==> config.mk <==
export PLATFORM = asap7
export DESIGN_NAME = demux_reg
export DESIGN_NICKNAME = d
export VERILOG_FILES = /design/src/rtl/demux_pkg.sv /design/src/rtl/demux_slot.sv /design/src/rtl/demux_reg.sv
export SDC_FILE = /design/constraint.sdc
export NUM_CORES = 1
export LEC_CHECK = 0
export BUFFER_PORTS_ARGS = -buffer_cell BUFx3_ASAP7_75t_R
export CAP_MARGIN = 0
export CORE_ASPECT_RATIO = 2
export CORE_MARGIN = 1
export CORE_UTILIZATION = 35
export CORNER = TC
export DETAILED_ROUTE_END_ITERATION = 7
export GPL_TIMING_DRIVEN = 0
export MAX_ROUTING_LAYER = M5
export PLACE_DENSITY_LB_ADDON = 0.1
export SYNTH_ARGS = -nofsm -noshare
export SYNTH_HDL_FRONTEND = slang
export SYNTH_HIERARCHICAL = 1
export SYNTH_MINIMUM_KEEP_SIZE = 0
export SYNTH_SLANG_ARGS = --single-unit
==> constraint.sdc <==
# times in ps, capacitances in fF
create_clock -name clk -period 270 [get_ports clk]
set_input_delay 54 -clock clk [delete_from_list [all_inputs] [get_ports clk]]
set_output_delay 54 -clock clk [all_outputs]
set_load 1 [all_outputs]
==> src/rtl/demux_pkg.sv <==
// Shared types and constants for the registered 1-to-2 demultiplexer.
package demux_pkg;
  localparam int DATA_W_DEF = 64;
  localparam int CNT_W_DEF  = 16;

  localparam logic SEL_A = 1'b0;
  localparam logic SEL_B = 1'b1;

  typedef enum logic {EMPTY = 1'b0, FULL = 1'b1} slot_state_e;
endpackage

==> src/rtl/demux_slot.sv <==
// One-entry holding register with valid/ready output handshake and a pop counter.
module demux_slot
  import demux_pkg::*;
#(
  parameter int DATA_W = DATA_W_DEF,
  parameter int CNT_W  = CNT_W_DEF
) (
  input  logic              clk,
  input  logic              reset,
  input  logic              push,
  input  logic [DATA_W-1:0] push_data,
  output logic              valid,
  output logic [DATA_W-1:0] data,
  input  logic              ready,
  output logic              free,
  output logic [CNT_W-1:0]  count
);
  slot_state_e       state_q, state_d;
  logic [DATA_W-1:0] data_q, data_d;
  logic [CNT_W-1:0]  cnt_q, cnt_d;
  logic              pop;

  assign pop  = (state_q == FULL) && ready;
  assign free = (state_q == EMPTY) || pop;

  // Push is gated by free upstream, so a push always lands in an empty or draining slot.
  always_comb begin
    state_d = state_q;
    data_d  = data_q;
    cnt_d   = cnt_q;
    if (pop) begin
      state_d = EMPTY;
      cnt_d   = cnt_q + 1'b1;
    end
    if (push) begin
      state_d = FULL;
      data_d  = push_data;
    end
  end

  always_ff @(posedge clk) begin
    if (reset) begin
      state_q <= EMPTY;
      data_q  <= '0;
      cnt_q   <= '0;
    end else begin
      state_q <= state_d;
      data_q  <= data_d;
      cnt_q   <= cnt_d;
    end
  end

  assign valid = (state_q == FULL);
  assign data  = data_q;
  assign count = cnt_q;
endmodule

==> src/rtl/demux_reg.sv <==
// Registered 1-to-2 demultiplexer: steers each accepted word to slot A or B by in_sel.
module demux_reg
  import demux_pkg::*;
#(
  parameter int DATA_W = DATA_W_DEF,
  parameter int CNT_W  = CNT_W_DEF
) (
  input  logic              clk,
  input  logic              reset,
  input  logic              in_valid,
  output logic              in_ready,
  input  logic [DATA_W-1:0] in_data,
  input  logic              in_sel,
  output logic              a_valid,
  output logic [DATA_W-1:0] a_data,
  input  logic              a_ready,
  output logic              b_valid,
  output logic [DATA_W-1:0] b_data,
  input  logic              b_ready,
  output logic [CNT_W-1:0]  a_count,
  output logic [CNT_W-1:0]  b_count
);
  logic a_free, b_free, sel_b, xfer;

  assign sel_b    = (in_sel == SEL_B);
  // Only the selected slot can stall the producer.
  assign in_ready = sel_b ? b_free : a_free;
  assign xfer     = in_valid && in_ready;

  demux_slot #(.DATA_W(DATA_W), .CNT_W(CNT_W)) u_slot_a (
    .clk(clk), .reset(reset),
    .push(xfer && !sel_b), .push_data(in_data),
    .valid(a_valid), .data(a_data), .ready(a_ready),
    .free(a_free), .count(a_count)
  );

  demux_slot #(.DATA_W(DATA_W), .CNT_W(CNT_W)) u_slot_b (
    .clk(clk), .reset(reset),
    .push(xfer && sel_b), .push_data(in_data),
    .valid(b_valid), .data(b_data), .ready(b_ready),
    .free(b_free), .count(b_count)
  );
endmodule

==> asap7_excerpts/config.mk <==
# From asap7/config.mk (excerpt)
# The design's config.mk overrides what is set with ?=.
export DONT_USE_CELLS          = *x1p*_ASAP7* *xp*_ASAP7*
export DONT_USE_CELLS          += SDF* ICG*
export PLACE_DENSITY ?= 0.60
export MIN_ROUTING_LAYER       ?= M2
export MIN_CLK_ROUTING_LAYER   ?= M4
export MAX_ROUTING_LAYER       ?= M7
==> asap7_excerpts/tech.lef <==
# From asap7/lef/asap7_tech_1x_201209.lef (excerpt)
LAYER M2
  TYPE ROUTING ;
  DIRECTION HORIZONTAL ;
  WIDTH 0.018 ;
  PITCH 0.045 0.036 ;
END M2
LAYER M3
  TYPE ROUTING ;
  DIRECTION VERTICAL ;
  PITCH 0.036 ;
  WIDTH 0.018 ;
END M3
LAYER M4
  TYPE ROUTING ;
  DIRECTION HORIZONTAL ;
  PITCH 0.048 ;
  WIDTH 0.024 ;
END M4
LAYER M5
  TYPE ROUTING ;
  DIRECTION VERTICAL ;
  PITCH 0.048 ;
  WIDTH 0.024 ;
END M5
LAYER M6
  TYPE ROUTING ;
  DIRECTION HORIZONTAL ;
  PITCH 0.064 ;
  WIDTH 0.032 ;
END M6
LAYER M7
  TYPE ROUTING ;
  DIRECTION VERTICAL ;
  PITCH 0.064 ;
  WIDTH 0.032 ;
  TYPE ROUTING ;
  DIRECTION VERTICAL ;
END M7
# From asap7/lef/asap7sc7p5t_28_R_1x_220121a.lef (excerpt)
SITE asap7sc7p5t
  CLASS CORE ;
  SIZE 0.054 BY 0.270 ;
END asap7sc7p5t
==> asap7_excerpts/setRC.tcl <==
# From asap7/setRC.tcl (excerpt)
# Resistance in kohm and capacitance in fF, per um of wire. Final timing uses extracted values instead.
set_layer_rc -layer M2 -resistance 4.62311E-02 -capacitance 1.84542E-01
set_layer_rc -layer M3 -resistance 3.63251E-02 -capacitance 1.53955E-01
set_layer_rc -layer M4 -resistance 2.03083E-02 -capacitance 1.89434E-01
set_layer_rc -layer M5 -resistance 1.93005E-02 -capacitance 1.71593E-01
set_layer_rc -layer M6 -resistance 1.18619E-02 -capacitance 1.76146E-01
set_layer_rc -layer M7 -resistance 1.25311E-02 -capacitance 1.47030E-01
set_wire_rc -signal -resistance 3.23151E-02 -capacitance 1.73323E-01
set_wire_rc -clock -resistance 5.13971E-02 -capacitance 1.44549E-01
==> asap7_excerpts/cells.lib <==
/* An excerpt, not the whole library; the values are those that the flow read. It holds, for a
   selection of cell families, the type with the most total area after synthesis (run 1). Some cells
   of the worst setup path after synthesis (run 1) are included. Delay tables are given for some
   arcs of that path. Further tables are examples, with their first few index points only. Units and
   nominal conditions, the same in each file, are given once. Everything else is left out. */
/* asap7/lib/NLDM/asap7sc7p5t_INVBUF_RVT_TT_nldm_220122.lib.gz */
library (asap7sc7p5t_INVBUF_RVT_TT_nldm_211120) {
  delay_model : table_lookup;
  capacitive_load_unit (1,ff);
  leakage_power_unit : "1pW";
  time_unit : "1ps";
  voltage_unit : "1V";
  nom_temperature : 25;
  nom_voltage : 0.7;
  operating_conditions (PVT_0P7V_25C) {
    process : 1;
    temperature : 25;
    voltage : 0.7;
  }
  cell (BUFx2_ASAP7_75t_R) {
    area : 0.0729;
    leakage_power () {
      value : 136.426;
    }
    pin (Y) {
      direction : output;
      function : "A";
    }
    pin (A) {
      direction : input;
      capacitance : 0.534279;
      rise_capacitance : 0.534279;
      fall_capacitance : 0.53423;
    }
  }
  cell (INVx1_ASAP7_75t_R) {
    area : 0.04374;
    leakage_power () {
      value : 51.1588;
    }
    pin (Y) {
      direction : output;
      function : "!A";
    }
    pin (A) {
      direction : input;
      capacitance : 0.619928;
      rise_capacitance : 0.619928;
      fall_capacitance : 0.619647;
    }
  }
}
/* asap7/lib/NLDM/asap7sc7p5t_OA_RVT_TT_nldm_211120.lib.gz */
library (asap7sc7p5t_OA_RVT_TT_nldm_211120) {
  cell (OA211x2_ASAP7_75t_R) {
    area : 0.11664;
    leakage_power () {
      value : 158.446;
    }
    pin (Y) {
      direction : output;
      function : "(A1 * B * C) + (A2 * B * C)";
    }
    pin (A1) {
      direction : input;
      capacitance : 0.488092;
      rise_capacitance : 0.483123;
      fall_capacitance : 0.488092;
    }
    pin (A2) {
      direction : input;
      capacitance : 0.516908;
      rise_capacitance : 0.516651;
      fall_capacitance : 0.516908;
    }
    pin (B) {
      direction : input;
      capacitance : 0.393812;
      rise_capacitance : 0.393812;
      fall_capacitance : 0.387549;
    }
    pin (C) {
      direction : input;
      capacitance : 0.404454;
      rise_capacitance : 0.404454;
      fall_capacitance : 0.395856;
    }
  }
}
/* asap7/lib/NLDM/asap7sc7p5t_SEQ_RVT_TT_nldm_220123.lib */
library (asap7sc7p5t_SEQ_RVT_TT_nldm_220123) {
  lu_table_template (delay_template_7x7) {
    variable_1 : input_net_transition;
    variable_2 : total_output_net_capacitance;
  }
  power_lut_template (passive_power_template_7x1) {
    variable_1 : input_transition_time;
  }
  cell (DFFHQNx1_ASAP7_75t_R) {
    area : 0.2916;
    leakage_power () {
      value : 229.737;
    }
    pin (QN) {
      direction : output;
      function : "IQN";
      timing () {
        related_pin : "CLK";
        timing_sense : non_unate;
        timing_type : rising_edge;
        cell_rise (delay_template_7x7) {
          index_1 ("5, 10, 20, 40, 80, 160, 320");
          index_2 ("0.72, 1.44, 2.88, 5.76, 11.52, 23.04, 46.08");
          values ( \
            "46.8856, 51.7585, 59.6949, 73.0025, 96.6372, 142.289, 233.065", \
            "48.6113, 53.4897, 61.4278, 74.7336, 98.3684, 144.016, 234.801", \
            "51.8696, 56.7494, 64.6866, 77.9935, 101.628, 147.28, 238.056", \
            "57.2704, 62.1524, 70.0953, 83.3979, 107.046, 152.682, 243.462", \
            "64.7174, 69.5804, 77.5282, 90.8352, 114.478, 160.117, 250.894", \
            "74.8327, 79.7006, 87.6505, 100.964, 124.6, 170.263, 261.046", \
            "88.0252, 92.9301, 100.866, 114.184, 137.832, 183.475, 274.383" \
          );
        }
      }
    }
    pin (CLK) {
      direction : input;
      capacitance : 0.474736;
      rise_capacitance : 0.474467;
      fall_capacitance : 0.474736;
      internal_power () {
        when : "(!D * !QN)";
        fall_power (passive_power_template_7x1) {
          index_1 ("5, 10");
          values ( \
            "0.573837, 0.570405" \
          );
        }
      }
    }
    pin (D) {
      direction : input;
      capacitance : 0.558822;
      rise_capacitance : 0.558822;
      fall_capacitance : 0.555706;
    }
    ff (IQN,IQNN) {
      clocked_on : "CLK";
      next_state : "!D";
    }
  }
}
/* asap7/lib/NLDM/asap7sc7p5t_SIMPLE_RVT_TT_nldm_211120.lib.gz */
library (asap7sc7p5t_SIMPLE_RVT_TT_nldm_211120) {
  lu_table_template (delay_template_7x7_x1) {
    variable_1 : input_net_transition;
    variable_2 : total_output_net_capacitance;
  }
  cell (NAND2x1_ASAP7_75t_R) {
    area : 0.08748;
    leakage_power () {
      value : 91.2355;
    }
    pin (Y) {
      direction : output;
      function : "(!A) + (!B)";
      timing () {
        related_pin : "A";
        timing_sense : negative_unate;
        timing_type : combinational;
        cell_rise (delay_template_7x7_x1) {
          index_1 ("5, 10, 20, 40, 80, 160, 320");
          index_2 ("0.72, 1.44, 2.88, 5.76, 11.52, 23.04, 46.08");
          values ( \
            "10.3771, 13.3413, 19.1228, 30.5845, 53.379, 98.8811, 189.833", \
            "12.0925, 15.154, 20.9162, 32.3863, 55.2153, 100.62, 191.583", \
            "15.7507, 18.7545, 24.5881, 36.0576, 58.8838, 104.254, 195.214", \
            "21.3315, 25.3203, 32.1452, 43.7216, 66.2966, 111.945, 202.613", \
            "29.1912, 34.8475, 43.9521, 58.3469, 81.6269, 126.7, 217.199", \
            "40.4332, 48.1528, 60.5689, 80.4883, 110.823, 157.212, 247.532", \
            "57.4361, 67.6185, 84.5849, 111.54, 153.242, 214.379, 309.309" \
          );
        }
      }
    }
    pin (A) {
      direction : input;
      capacitance : 0.990183;
      rise_capacitance : 0.990183;
      fall_capacitance : 0.953971;
    }
    pin (B) {
      direction : input;
      capacitance : 0.990331;
      rise_capacitance : 0.988843;
      fall_capacitance : 0.990331;
    }
  }
}
Cells and area after synthesis (run 1), for the excerpt's cell types
{"cell": "DFFHQNx1", "n": 162, "area_um2": 47.239}
{"cell": "OA211x2", "n": 130, "area_um2": 15.163}
{"cell": "NAND2x1", "n": 128, "area_um2": 11.197}
{"cell": "INVx1", "n": 167, "area_um2": 7.305}
{"cell": "BUFx2", "n": 48, "area_um2": 3.499}
{"cell": "other types (20)", "n": 126, "area_um2": 13.268}
{"cell": "total", "n": 761, "area_um2": 97.671}

Worst setup path after synthesis (run 1), arc by arc
No wires, ideal clock.
{"block": "synth_path_start", "path_kind": "register to register", "launch_clk_at_ps": 0.0}
{"cell": "DFFHQNx1", "arc": "CLK to QN", "edges": "rise to rise", "input_slew_ps": 0.0, "fanout": 4, "load_fF": 2.57, "cell_delay_ps": 56.3, "t_out_ps": 56.3}
{"cell": "OR2x2", "arc": "A to Y", "edges": "rise to rise", "input_slew_ps": 34.5, "fanout": 1, "load_fF": 0.53, "cell_delay_ps": 26.1, "t_out_ps": 82.3}
{"cell": "BUFx2", "arc": "A to Y", "edges": "rise to rise", "input_slew_ps": 8.1, "fanout": 3, "load_fF": 2.09, "cell_delay_ps": 19.7, "t_out_ps": 102.1}
{"cell": "AND3x2", "arc": "B to Y", "edges": "rise to rise", "input_slew_ps": 13.4, "fanout": 1, "load_fF": 0.62, "cell_delay_ps": 27.4, "t_out_ps": 129.5}
{"cell": "INVx1", "arc": "A to Y", "edges": "rise to fall", "input_slew_ps": 11.0, "fanout": 3, "load_fF": 1.60, "cell_delay_ps": 11.0, "t_out_ps": 140.5}
{"cell": "BUFx2", "arc": "A to Y", "edges": "fall to fall", "input_slew_ps": 13.4, "fanout": 10, "load_fF": 5.34, "cell_delay_ps": 28.9, "t_out_ps": 169.5}
{"cell": "BUFx2", "arc": "A to Y", "edges": "fall to fall", "input_slew_ps": 22.3, "fanout": 10, "load_fF": 9.54, "cell_delay_ps": 39.2, "t_out_ps": 208.7}
{"cell": "NAND2x1", "arc": "A to Y", "edges": "fall to rise", "input_slew_ps": 36.1, "fanout": 1, "load_fF": 0.40, "cell_delay_ps": 18.6, "t_out_ps": 227.2}
{"cell": "OA211x2", "arc": "C to Y", "edges": "rise to rise", "input_slew_ps": 17.6, "fanout": 1, "load_fF": 0.56, "cell_delay_ps": 27.2, "t_out_ps": 254.4}
{"block": "synth_capture", "arrival_ps": 254.4, "t_required_ps": 249.9, "slack_ps": -4.6}

==> flow_metrics.py, run 1 <==
metrics = {
    "run_status": {
        "outcome": "complete, but fails checks",
        "violations": "negative setup slack",
    },
    "clock_network": {
        "h-tree-depth": 4,
        "cts.clk_slew.worst_paths_ps": 13,
        "clk_latency_ps": 82,
        "cts_made_buffers": 17,
        "cts_root_buf": "BUFx8",
        "clock_path_buffers": 2,
        "cts_tree": "built",
        "cts_sinks": 162,
    },
    "die": {
        "core_um2": 277,
        "pin_count": 233,
        "dieArea_um2": 354,
        "placementRows": 87,
        "start_util": 0.353,
        "fp.dieH_um": 25.6,
        "fp.dieW_um": 13.8,
    },
    "critical_path": {
        "r2r_cells": 7,
        "cp-end-kind": "output pin",
        "crit_end": "in_ready",
        "crit_arrival_ps": 222,
        "path_max_fanout": 2,
        "cp.required_ps": 216,
        "rr_startpoint": "u_slot_b/valid$_SDFFE_PP0P_",
        "crit_cells": 4,
        "crit_path_start_kind": "register",
        "slowest_stage": "DFFHQNx1",
        "startpoint": "u_slot_b/valid$_SDFFE_PP0P_",
        "rrSetupSlack_ps": 9,
        "critPathTopFamily": "flip-flops",
        "reg2reg_to": "u_slot_b/count[13]$_SDFFE_PP0P_",
        "critical_path.cell_chain": "OR2x2, AND2x4, AO21x2, BUFx3",
        "max_stage_delay_ps": 54,
        "crit_type": "register to output pin",
        "worst-path-buf-inv": 1,
    },
    "routing": {
        "via_per_inst": 6.00,
        "wl_per_cell_um": 2.12,
        "drt-pass1-iter-count": 4,
        "num_vias": 7208,
        "final_antenna_net_count": 0,
        "drtIter0Drc": 105,
        "drc": 0,
        "drt_wl_total_mm": 2.54,
    },
    "final_layout": {
        "drive_gt1_frac": 0.468,
        "area.growth.synth_to_final_pct": 35.1,
        "nets": 1085,
        "antenna_cells": 0,
        "fin_cells": 1201,
    },
    "pwr": {
        "combPwrFrac": 0.131,
        "netSwitchingPower_uw": 440,
        "p_leak_nw": 129,
        "p_clk_frac": 0.454,
        "netSwitchingFraction": 0.230,
        "power_density_mw_per_mm2": 14500,
        "p_int_mw": 1.47,
        "seq_power_share": 0.415,
        "irDropWorstVdd_v": 0.00545,
    },
    "place": {
        "port_buffers": 231,
        "dpl.hpwl_mm": 2.00,
        "place.gp.congestion": 0.597,
        "place_inst": 1166,
    },
    "yosys": {
        "synth_comb_area_leader": "compound AO/OA/AOI/OAI gates",
        "syn_avg_cell_area_um2": 0.128,
        "synthSimpleGateAreaFrac": 0.192,
        "ys.flop_type": "DFFHQNx1",
        "synth_most_common_cell": "INVx1",
        "synth_common_cells": "167 x INVx1, 162 x DFFHQNx1, 130 x OA211x2",
        "syn-instance-count": 761,
        "synth-compound-area-share": 0.196,
        "yosysUniqueCellTypes": 25,
        "synthesis.area_um2": 97.7,
        "ys_warn_count": 34,
        "synth-seq-area-share": 0.484,
        "synth_seq_cells": 162,
        "synthArstFlopShare": 0,
        "synth_fa_ha_area_frac": 0,
        "synthTopCellsByArea": "DFFHQNx1 48%, OA211x2 16%, NAND2x1 11%",
        "synth-xor-area-share": 0.0134,
        "synthesis.nets": 831,
        "yosysTopAreaCellShare": 0.484,
        "yosysTopAreaCell": "DFFHQNx1",
    },
    "global_routing": {
        "grt_usage": 0.115,
        "gr-total-overflow": 0,
        "grt_pass1_wl_mm": 3.84,
        "grt_pass1_vias": 7073,
        "grt_max_degree": 17,
    },
    "timing": {
        "post-route-min-period_ps": 276,
        "slew_headroom": 0.794,
        "grt_setup_unrepaired": "yes",
        "tns_ps": -6.16,
        "fin_crit_sh": 1.02,
        "slew_viol_final": 0,
        "fmax_mhz": 3620,
        "timing.final.ws_setup_ps": -6.16,
        "tightestPinTransition_ps": 65.9,
        "setup_viol": 1,
        "skew_ps": 8.48,
        "hold_viol_final": 0,
    },
    "hold_path": {
        "hold_class": "primary input to register",
        "hold_start": "in_data[61]",
        "hold_depth": 2,
    },
    "run": {
        "max_cap_viol_count": 0,
    },
}
-- worst min path at each step --
stage	endpoint	slack (ps)
after floorplan	u_slot_a/count[15]$_SDFFE_PP0P_	67
after global placement	u_slot_a/count[15]$_SDFFE_PP0P_	69
after detailed placement	u_slot_b/count[15]$_SDFFE_PP0P_	69
after CTS	u_slot_b/valid$_SDFFE_PP0P_	0.1
after global routing	u_slot_b/data[61]$_SDFFE_PP0P_	0.2
final	u_slot_b/data[61]$_SDFFE_PP0P_	5
-- metrics by stage --
step	instance area, µm²	power (mW)	setup WS (ps)	utilization	hold WS (ps)
after floorplan	97.7	0.948	-4.55	-	66.7
after global placement	123	1.06	-35.8	0.445	68.7
after detailed placement	123	1.06	-35.0	0.445	69.1
after CTS	132	1.93	-10.9	0.476	0.128
after global routing	132	1.96	-15.4	0.477	0.193
final	132	1.91	-6.16	0.477	5.42
-- metal layers --
layer	global-route usage	vias up	routed length [µm]
M7	-	-	0
M6	-	0	0
M5	0.0337	0	118
M4	0.0435	106	229
M3	0.182	399	1240
M2	0.173	3736	954
M1	-	2967	-
-- power groups by stage --
stage	clock network [mW]	registers, mW	logic, mW
finish	0.870	0.795	0.250
global route	0.902	0.797	0.265
CTS	0.881	0.795	0.252
detailed placement	0	0.815	0.247
global placement	0	0.814	0.248
floorplan	0	0.811	0.137
-- final cells by class --
type	count	area, µm²
fill	1502	145
clock inverter	3	0.496
sequential	162	47.2
tap	174	5.07
clock buffer	28	7.26
timing repair buffer	237	20.7
inverter	169	7.42
buffer	48	4.49
multi-input combinational	380	39.2
-- timing repair --
action | in CTS | in global routing
setup buffers | 3 | 1
pin swaps | 2 | 2
hold buffers | 1 | 1
endpoints found under the hold margin | 5 | 1
gates resized for setup | 23 | 8
endpoints found under the setup margin | 117 | 65
-- registers in the layout, indices dropped and copies added (netlist names) --
signal,cells
u_slot_b/count,16
u_slot_b/valid,1
u_slot_a/valid,1
u_slot_a/data,64
u_slot_a/count,16
u_slot_b/data,64
-- cell families after synthesis --
kind of cell	count (synthesis)
flip-flops	162
AO/OA/AOI/OAI	167
XOR/XNOR	8
buffers and inverters	219
AND/OR/NAND/NOR	205
-- placed cells by master, fill, tap and decap left out, drive strengths merged, types with 10 or more instances in the layout --
master and n:
OAI21 14, OA211 130, BUF 313, OR3 18, DFFHQN 162, OR2 10, NAND2 128, OR5 12
INV 171, AOI21 10, AND3 14
(Power assumes the default switching activity.)
==> inputs of run 2 (changes only) <==
- SLEW_MARGIN: not set -> 20
- SYNTH_HIERARCHICAL: 1 -> not set
- SYNTH_MINIMUM_KEEP_SIZE: 0 -> not set
==> run 2 against run 1 <==
Against the previous run:
- the flow now finishes without violations
- global-route usage rose by 0.57 points
- flip-flop and latch count is the same
- final area fell by 0.80%
- sequential share of layout area increased by 0.29 points
- register-to-register slack lost 2 ps
- power fell by 5.2%
- non-clock buffer count grew 3
- synthesized cell count is 0.13% lower
- count of clock-buffer cells in the layout shrank 3
- critical path type unchanged
==> flow_metrics.py, run 2 <==
metrics = {
    "timing": {
        "fmax_mhz": 3780,
        "skew_ps": 5.51,
        "setup_viol": 0,
        "tightestPinTransition_ps": 76.5,
        "slew_headroom": 0.761,
        "hold_viol_final": 0,
        "fin_crit_sh": 0.980,
        "slew_viol_final": 0,
        "post-route-min-period_ps": 265,
        "grt_setup_unrepaired": "yes",
    },
    "clock_network": {
        "clk_latency_ps": 78,
        "cts_hold_buf": 0,
        "cts_made_buffers": 17,
        "clock_path_buffers": 2,
        "cts_tree": "built",
        "cts_root_buf": "BUFx8",
        "h-tree-depth": 4,
        "cts_sinks": 162,
        "cts.clk_slew.worst_paths_ps": 13,
    },
    "die": {
        "core_um2": 277,
        "start_util": 0.355,
        "fp.dieW_um": 13.8,
        "fp.dieH_um": 25.7,
        "pin_count": 233,
        "dieArea_um2": 356,
        "placementRows": 87,
    },
    "yosys": {
        "synth_common_cells": "167 x INVx1, 162 x DFFHQNx1, 133 x OA211x2",
        "yosysTopAreaCellShare": 0.481,
        "synthArstFlopShare": 0,
        "synthesis.area_um2": 98.2,
        "ys.flop_type": "DFFHQNx1",
        "synth_seq_cells": 162,
        "yosysTopAreaCell": "DFFHQNx1",
        "ys_warn_count": 1,
        "synth-seq-area-share": 0.481,
        "synthTopCellsByArea": "DFFHQNx1 48%, OA211x2 16%, NAND2x1 11%",
        "syn-instance-count": 760,
        "yosysUniqueCellTypes": 27,
        "synth_most_common_cell": "INVx1",
        "synthesis.nets": 830,
        "syn_avg_cell_area_um2": 0.129,
    },
    "pwr": {
        "power_density_mw_per_mm2": 13900,
        "irDropWorstVdd_v": 0.00479,
        "power_mw": 1.82,
        "p_leak_nw": 127,
    },
    "critical_path": {
        "crit_type": "register to output pin",
        "crit_path_start_kind": "register",
        "path_max_fanout": 5,
        "cp-end-kind": "output pin",
        "crit_arrival_ps": 211,
        "cp.required_ps": 216,
    },
    "place": {
        "port_buffers": 232,
        "dpl.hpwl_mm": 2.10,
        "place_inst": 1166,
        "place.gp.congestion": 0.589,
    },
    "run": {
        "max_cap_viol_count": 0,
    },
    "final_layout": {
        "layout_commonest_cell": "BUFx3",
        "area.growth.synth_to_final_pct": 33.2,
        "nets": 1087,
        "mostFrequentLayoutCells": "250 x BUFx3, 167 x INVx1, 162 x DFFHQNx1, 133 x OA211x2, 128 x NAND2x1",
        "nFillCells": 1513,
        "fin_cells": 1200,
        "antenna_cells": 0,
        "drive_gt1_frac": 0.470,
    },
    "global_routing": {
        "gr-total-overflow": 0,
        "grt_pass1_wl_mm": 4.05,
        "grt_usage": 0.121,
        "grt_max_degree": 17,
        "grt_pass1_vias": 7192,
    },
    "routing": {
        "drc": 0,
        "num_vias": 7453,
        "wl_per_cell_um": 2.24,
        "final_antenna_net_count": 0,
        "drt_wl_total_mm": 2.69,
        "via_per_inst": 6.21,
        "drtIter0Drc": 135,
        "drt-pass1-iter-count": 3,
    },
    "run_status": {
        "outcome": "finished, final reports clean",
    },
    "hold_path": {
        "hold_class": "primary input to register",
    },
}
-- run 2: final cells by class --
type	instances	area, µm²	area share
well taps	174	5.07	0.0388
multi-input cells	381	39.7	0.304
clock inverters	3	0.262	0.00201
flip-flops and latches	162	47.2	0.361
clock buffers	25	6.24	0.0477
inverters	167	7.30	0.0558
repair buffers	238	20.8	0.159
plain buffers	50	4.20	0.0321
-- run 2: cells by family after synthesis --
kind of cell              after synthesis  share of synthesized area
DFF                                   162                      0.481
buffers and inverters                 217                      0.115
xor gates and xnor gates                4                    0.00653
and+or+nand+nor                       209                      0.196
AOI/OAI and AO/OA                     168                      0.201
-- run 2: final timing paths --
path,from,to,slack (ps),cells past startpoint
setup / recovery,u_slot_a.valid$_SDFFE_PP0P_,in_ready,5,3
hold / removal,in_data[19],u_slot_b.data[19]$_SDFFE_PP0P_,7,2
setup reg to reg,u_slot_b.count[5]$_SDFFE_PP0P_,u_slot_b.count[10]$_SDFFE_PP0P_,7,5
hold reg to reg,u_slot_a.count[10]$_SDFFE_PP0P_,u_slot_a.count[10]$_SDFFE_PP0P_,63,1
-- run 2: through the flow --
stage               setup TNS (ps)  area [µm²]  setup slack [ps]  hold slack, ps   util
global placement              -169         124             -9.80            62.8  0.447
detailed placement            -193         124             -8.75            62.2  0.447
global route                 -5.43         131             -3.30            2.84  0.473
finish                           0         131              5.30            7.05  0.473
floorplan                        0        98.2              15.4            58.9      -
CTS                         -0.487         130            -0.487            3.41  0.472
-- run 2: critical path, cell delays in order, from the launching register on --
cell and delay [ps]:
DFFHQNx1 62, OR3x1 34, OA21x2 18, BUFx3 18
-- run 2: timing repair --
action | CTS | global route
setup buffers | 4 | 2
gates cloned | 0 | 0
setup endpoints to repair | 23 | 55
gates resized for setup | 1 | 5
pin swaps | 0 | 5
-- run 2: routing by layer --
layer / wire length, µm / part of all wire / global-route usage
M3: 1340 / 0.50 / 0.192
M6: 0 / 0 / -
M2: 1040 / 0.39 / 0.193
M7: 0 / 0 / -
M4: 207 / 0.077 / 0.0348
M5: 97 / 0.036 / 0.0325
-- run 2: power by group --
part | internal [mW] | switching, mW
Combinational | 0.139 | 0.107
Clock | 0.479 | 0.294
Sequential | 0.767 | 0.0287
==> inputs of run 3 (changes only) <==
- BUFFER_PORTS_ARGS: -buffer_cell BUFx3_ASAP7_75t_R -> -buffer_cell BUFx2_ASAP7_75t_R
==> run 3 against run 2 <==
Against the previous run:
- via count decreased by 0.34%
- clock power rose by 13%
- wire length fell by 0.45%
- count of clock-buffer cells in the layout increased by 4
- power rose by 4.1%
- clock skew rose by 1.4 ps
- worst hold slack gained 1.8 ps
- utilization down 0.82 points
- sequential share of layout area rose by 0.63 points
- final cell count did not move
- critical path type unchanged
- critical endpoint unchanged
- highest routed layer unchanged
==> flow_metrics.py, run 3 (synthesis results as in run 2) <==
metrics = {
    "critical_path": {
        "crit_arrival_ps": 215,
        "path_max_fanout": 5,
        "slowest_stage": "DFFHQNx1",
        "max_stage_delay_ps": 63,
        "critPathTopFamily": "flip-flops",
        "cp.required_ps": 216,
        "crit_type": "register to output pin",
        "critical_path.cell_chain": "OR3x1, OA21x2, BUFx3",
        "cp-end-kind": "output pin",
        "worst-path-buf-inv": 1,
        "crit_path_start_kind": "register",
    },
    "routing": {
        "wl_per_cell_um": 2.23,
        "drt_wl_total_mm": 2.67,
        "drtIter0Drc": 137,
        "drc": 0,
        "via_per_inst": 6.19,
        "final_antenna_net_count": 0,
        "drt-pass1-iter-count": 4,
        "num_vias": 7428,
    },
    "timing": {
        "slew_headroom": 0.748,
        "grt_setup_unrepaired": "yes",
        "slew_viol_final": 0,
        "fmax_mhz": 3720,
        "hold_viol_final": 0,
        "post-route-min-period_ps": 269,
        "fin_crit_sh": 0.995,
        "timing.final.ws_setup_ps": 1.44,
        "tightestPinTransition_ps": 80.8,
        "setup_viol": 0,
        "skew_ps": 6.87,
    },
    "global_routing": {
        "grt_max_degree": 17,
        "gr-total-overflow": 0,
        "grt_pass1_wl_mm": 4.02,
        "grt_usage": 0.119,
        "grt_pass1_vias": 7134,
    },
    "final_layout": {
        "nFillCells": 1506,
        "multi_input_area_um2": 39.7,
        "design_area_um2": 129,
        "drive_gt1_frac": 0.470,
        "regArea_um2": 47.2,
        "layout_commonest_cell": "BUFx2",
        "mostFrequentLayoutCells": "265 x BUFx2, 167 x INVx1, 162 x DFFHQNx1, 133 x OA211x2, 128 x NAND2x1",
        "nets": 1083,
        "antenna_cells": 0,
        "area.growth.synth_to_final_pct": 30.9,
    },
    "place": {
        "placed_area_um2": 120,
        "dpl.hpwl_mm": 2.08,
        "place.gp.congestion": 0.595,
        "dp_slack_ps": -14.6,
        "port_buffers": 232,
    },
    "clock_network": {
        "cts_tree": "built",
        "cts_root_buf": "BUFx8",
        "clock_path_buffers": 2,
        "h-tree-depth": 4,
        "cts_sinks": 162,
        "cts_made_buffers": 17,
        "clk_latency_ps": 80,
        "cts.clk_slew.worst_paths_ps": 13,
    },
    "die": {
        "start_util": 0.355,
        "dieArea_um2": 356,
        "fp.dieW_um": 13.8,
        "fp.dieH_um": 25.7,
        "pin_count": 233,
        "core_um2": 277,
        "placementRows": 87,
    },
    "pwr": {
        "power_density_mw_per_mm2": 14700,
        "power_mw": 1.89,
        "irDropWorstVdd_v": 0.00541,
        "p_leak_nw": 118,
    },
    "run_status": {
        "outcome": "finished, final reports clean",
    },
    "hold_path": {
        "hold_class": "primary input to register",
    },
    "run": {
        "max_cap_viol_count": 0,
    },
}
## run 3: per-layer routing
metal / wire (µm) / GRT usage / vias up
M6: 0 / - / 0
M4: 216 / 0.0352 / 104
M5: 94 / 0.0319 / 0
M3: 1330 / 0.191 / 395
M2: 1030 / 0.189 / 3955
M1: - / - / 2974
M7: 0 / - / -
## run 3: path summary, 6_finish.rpt
path | start | end | slack, ps | cells past startpoint
min | in_data[19] | u_slot_b.data[19]$_SDFFE_PP0P_ | 9 | 2
min reg2reg | u_slot_a.count[10]$_SDFFE_PP0P_ | u_slot_a.count[10]$_SDFFE_PP0P_ | 63 | 1
max reg2reg | u_slot_b.valid$_SDFFE_PP0P_ | u_slot_b.count[5]$_SDFFE_PP0P_ | 7 | 7
max | u_slot_a.valid$_SDFFE_PP0P_ | in_ready | 1 | 3
## run 3: power breakdown
part	switching [mW]	internal, mW
sequential	0.0286	0.767
clock	0.305	0.565
combinational	0.106	0.118
total	0.440	1.45
## run 3: final cells by class
class	instances	area share
plain buffers	49	0.0332
clock buffers	29	0.0570
clock inverters	3	0.00363
inverters	167	0.0568
multi-input cells	381	0.309
flip-flops and latches	162	0.367
well taps	174	0.0395
repair buffers	235	0.134
## run 3: worst reg2reg max path, delay by kind of cell, from the launching register on
family / cells / stage delay, ps
and+or+nand+nor: 2 / 78
buffers and inverters: 3 / 76
DFF: 1 / 53
AOI/OAI and AO/OA: 2 / 42
## run 3: timing repair
item | in CTS | in global routing
pin swaps | 1 | 1
gates resized for setup | 4 | 8
setup buffers | 2 | 1
hold buffers | 0 | 0
setup endpoints to repair | 21 | 69
## run 3: stage by stage
stage | hold slack [ps] | std cells | setup TNS (ps) | utilization
after floorplan | 58.9 | 760 | 0 | -
after global placement | 62.8 | 1166 | -992 | 0.435
after detailed placement | 62.3 | 1166 | -735 | 0.435
after CTS | 4.68 | 1200 | -1.96 | 0.464
after global routing | 3.72 | 1200 | -9.08 | 0.465
final | 8.90 | 1200 | 0 | 0.465
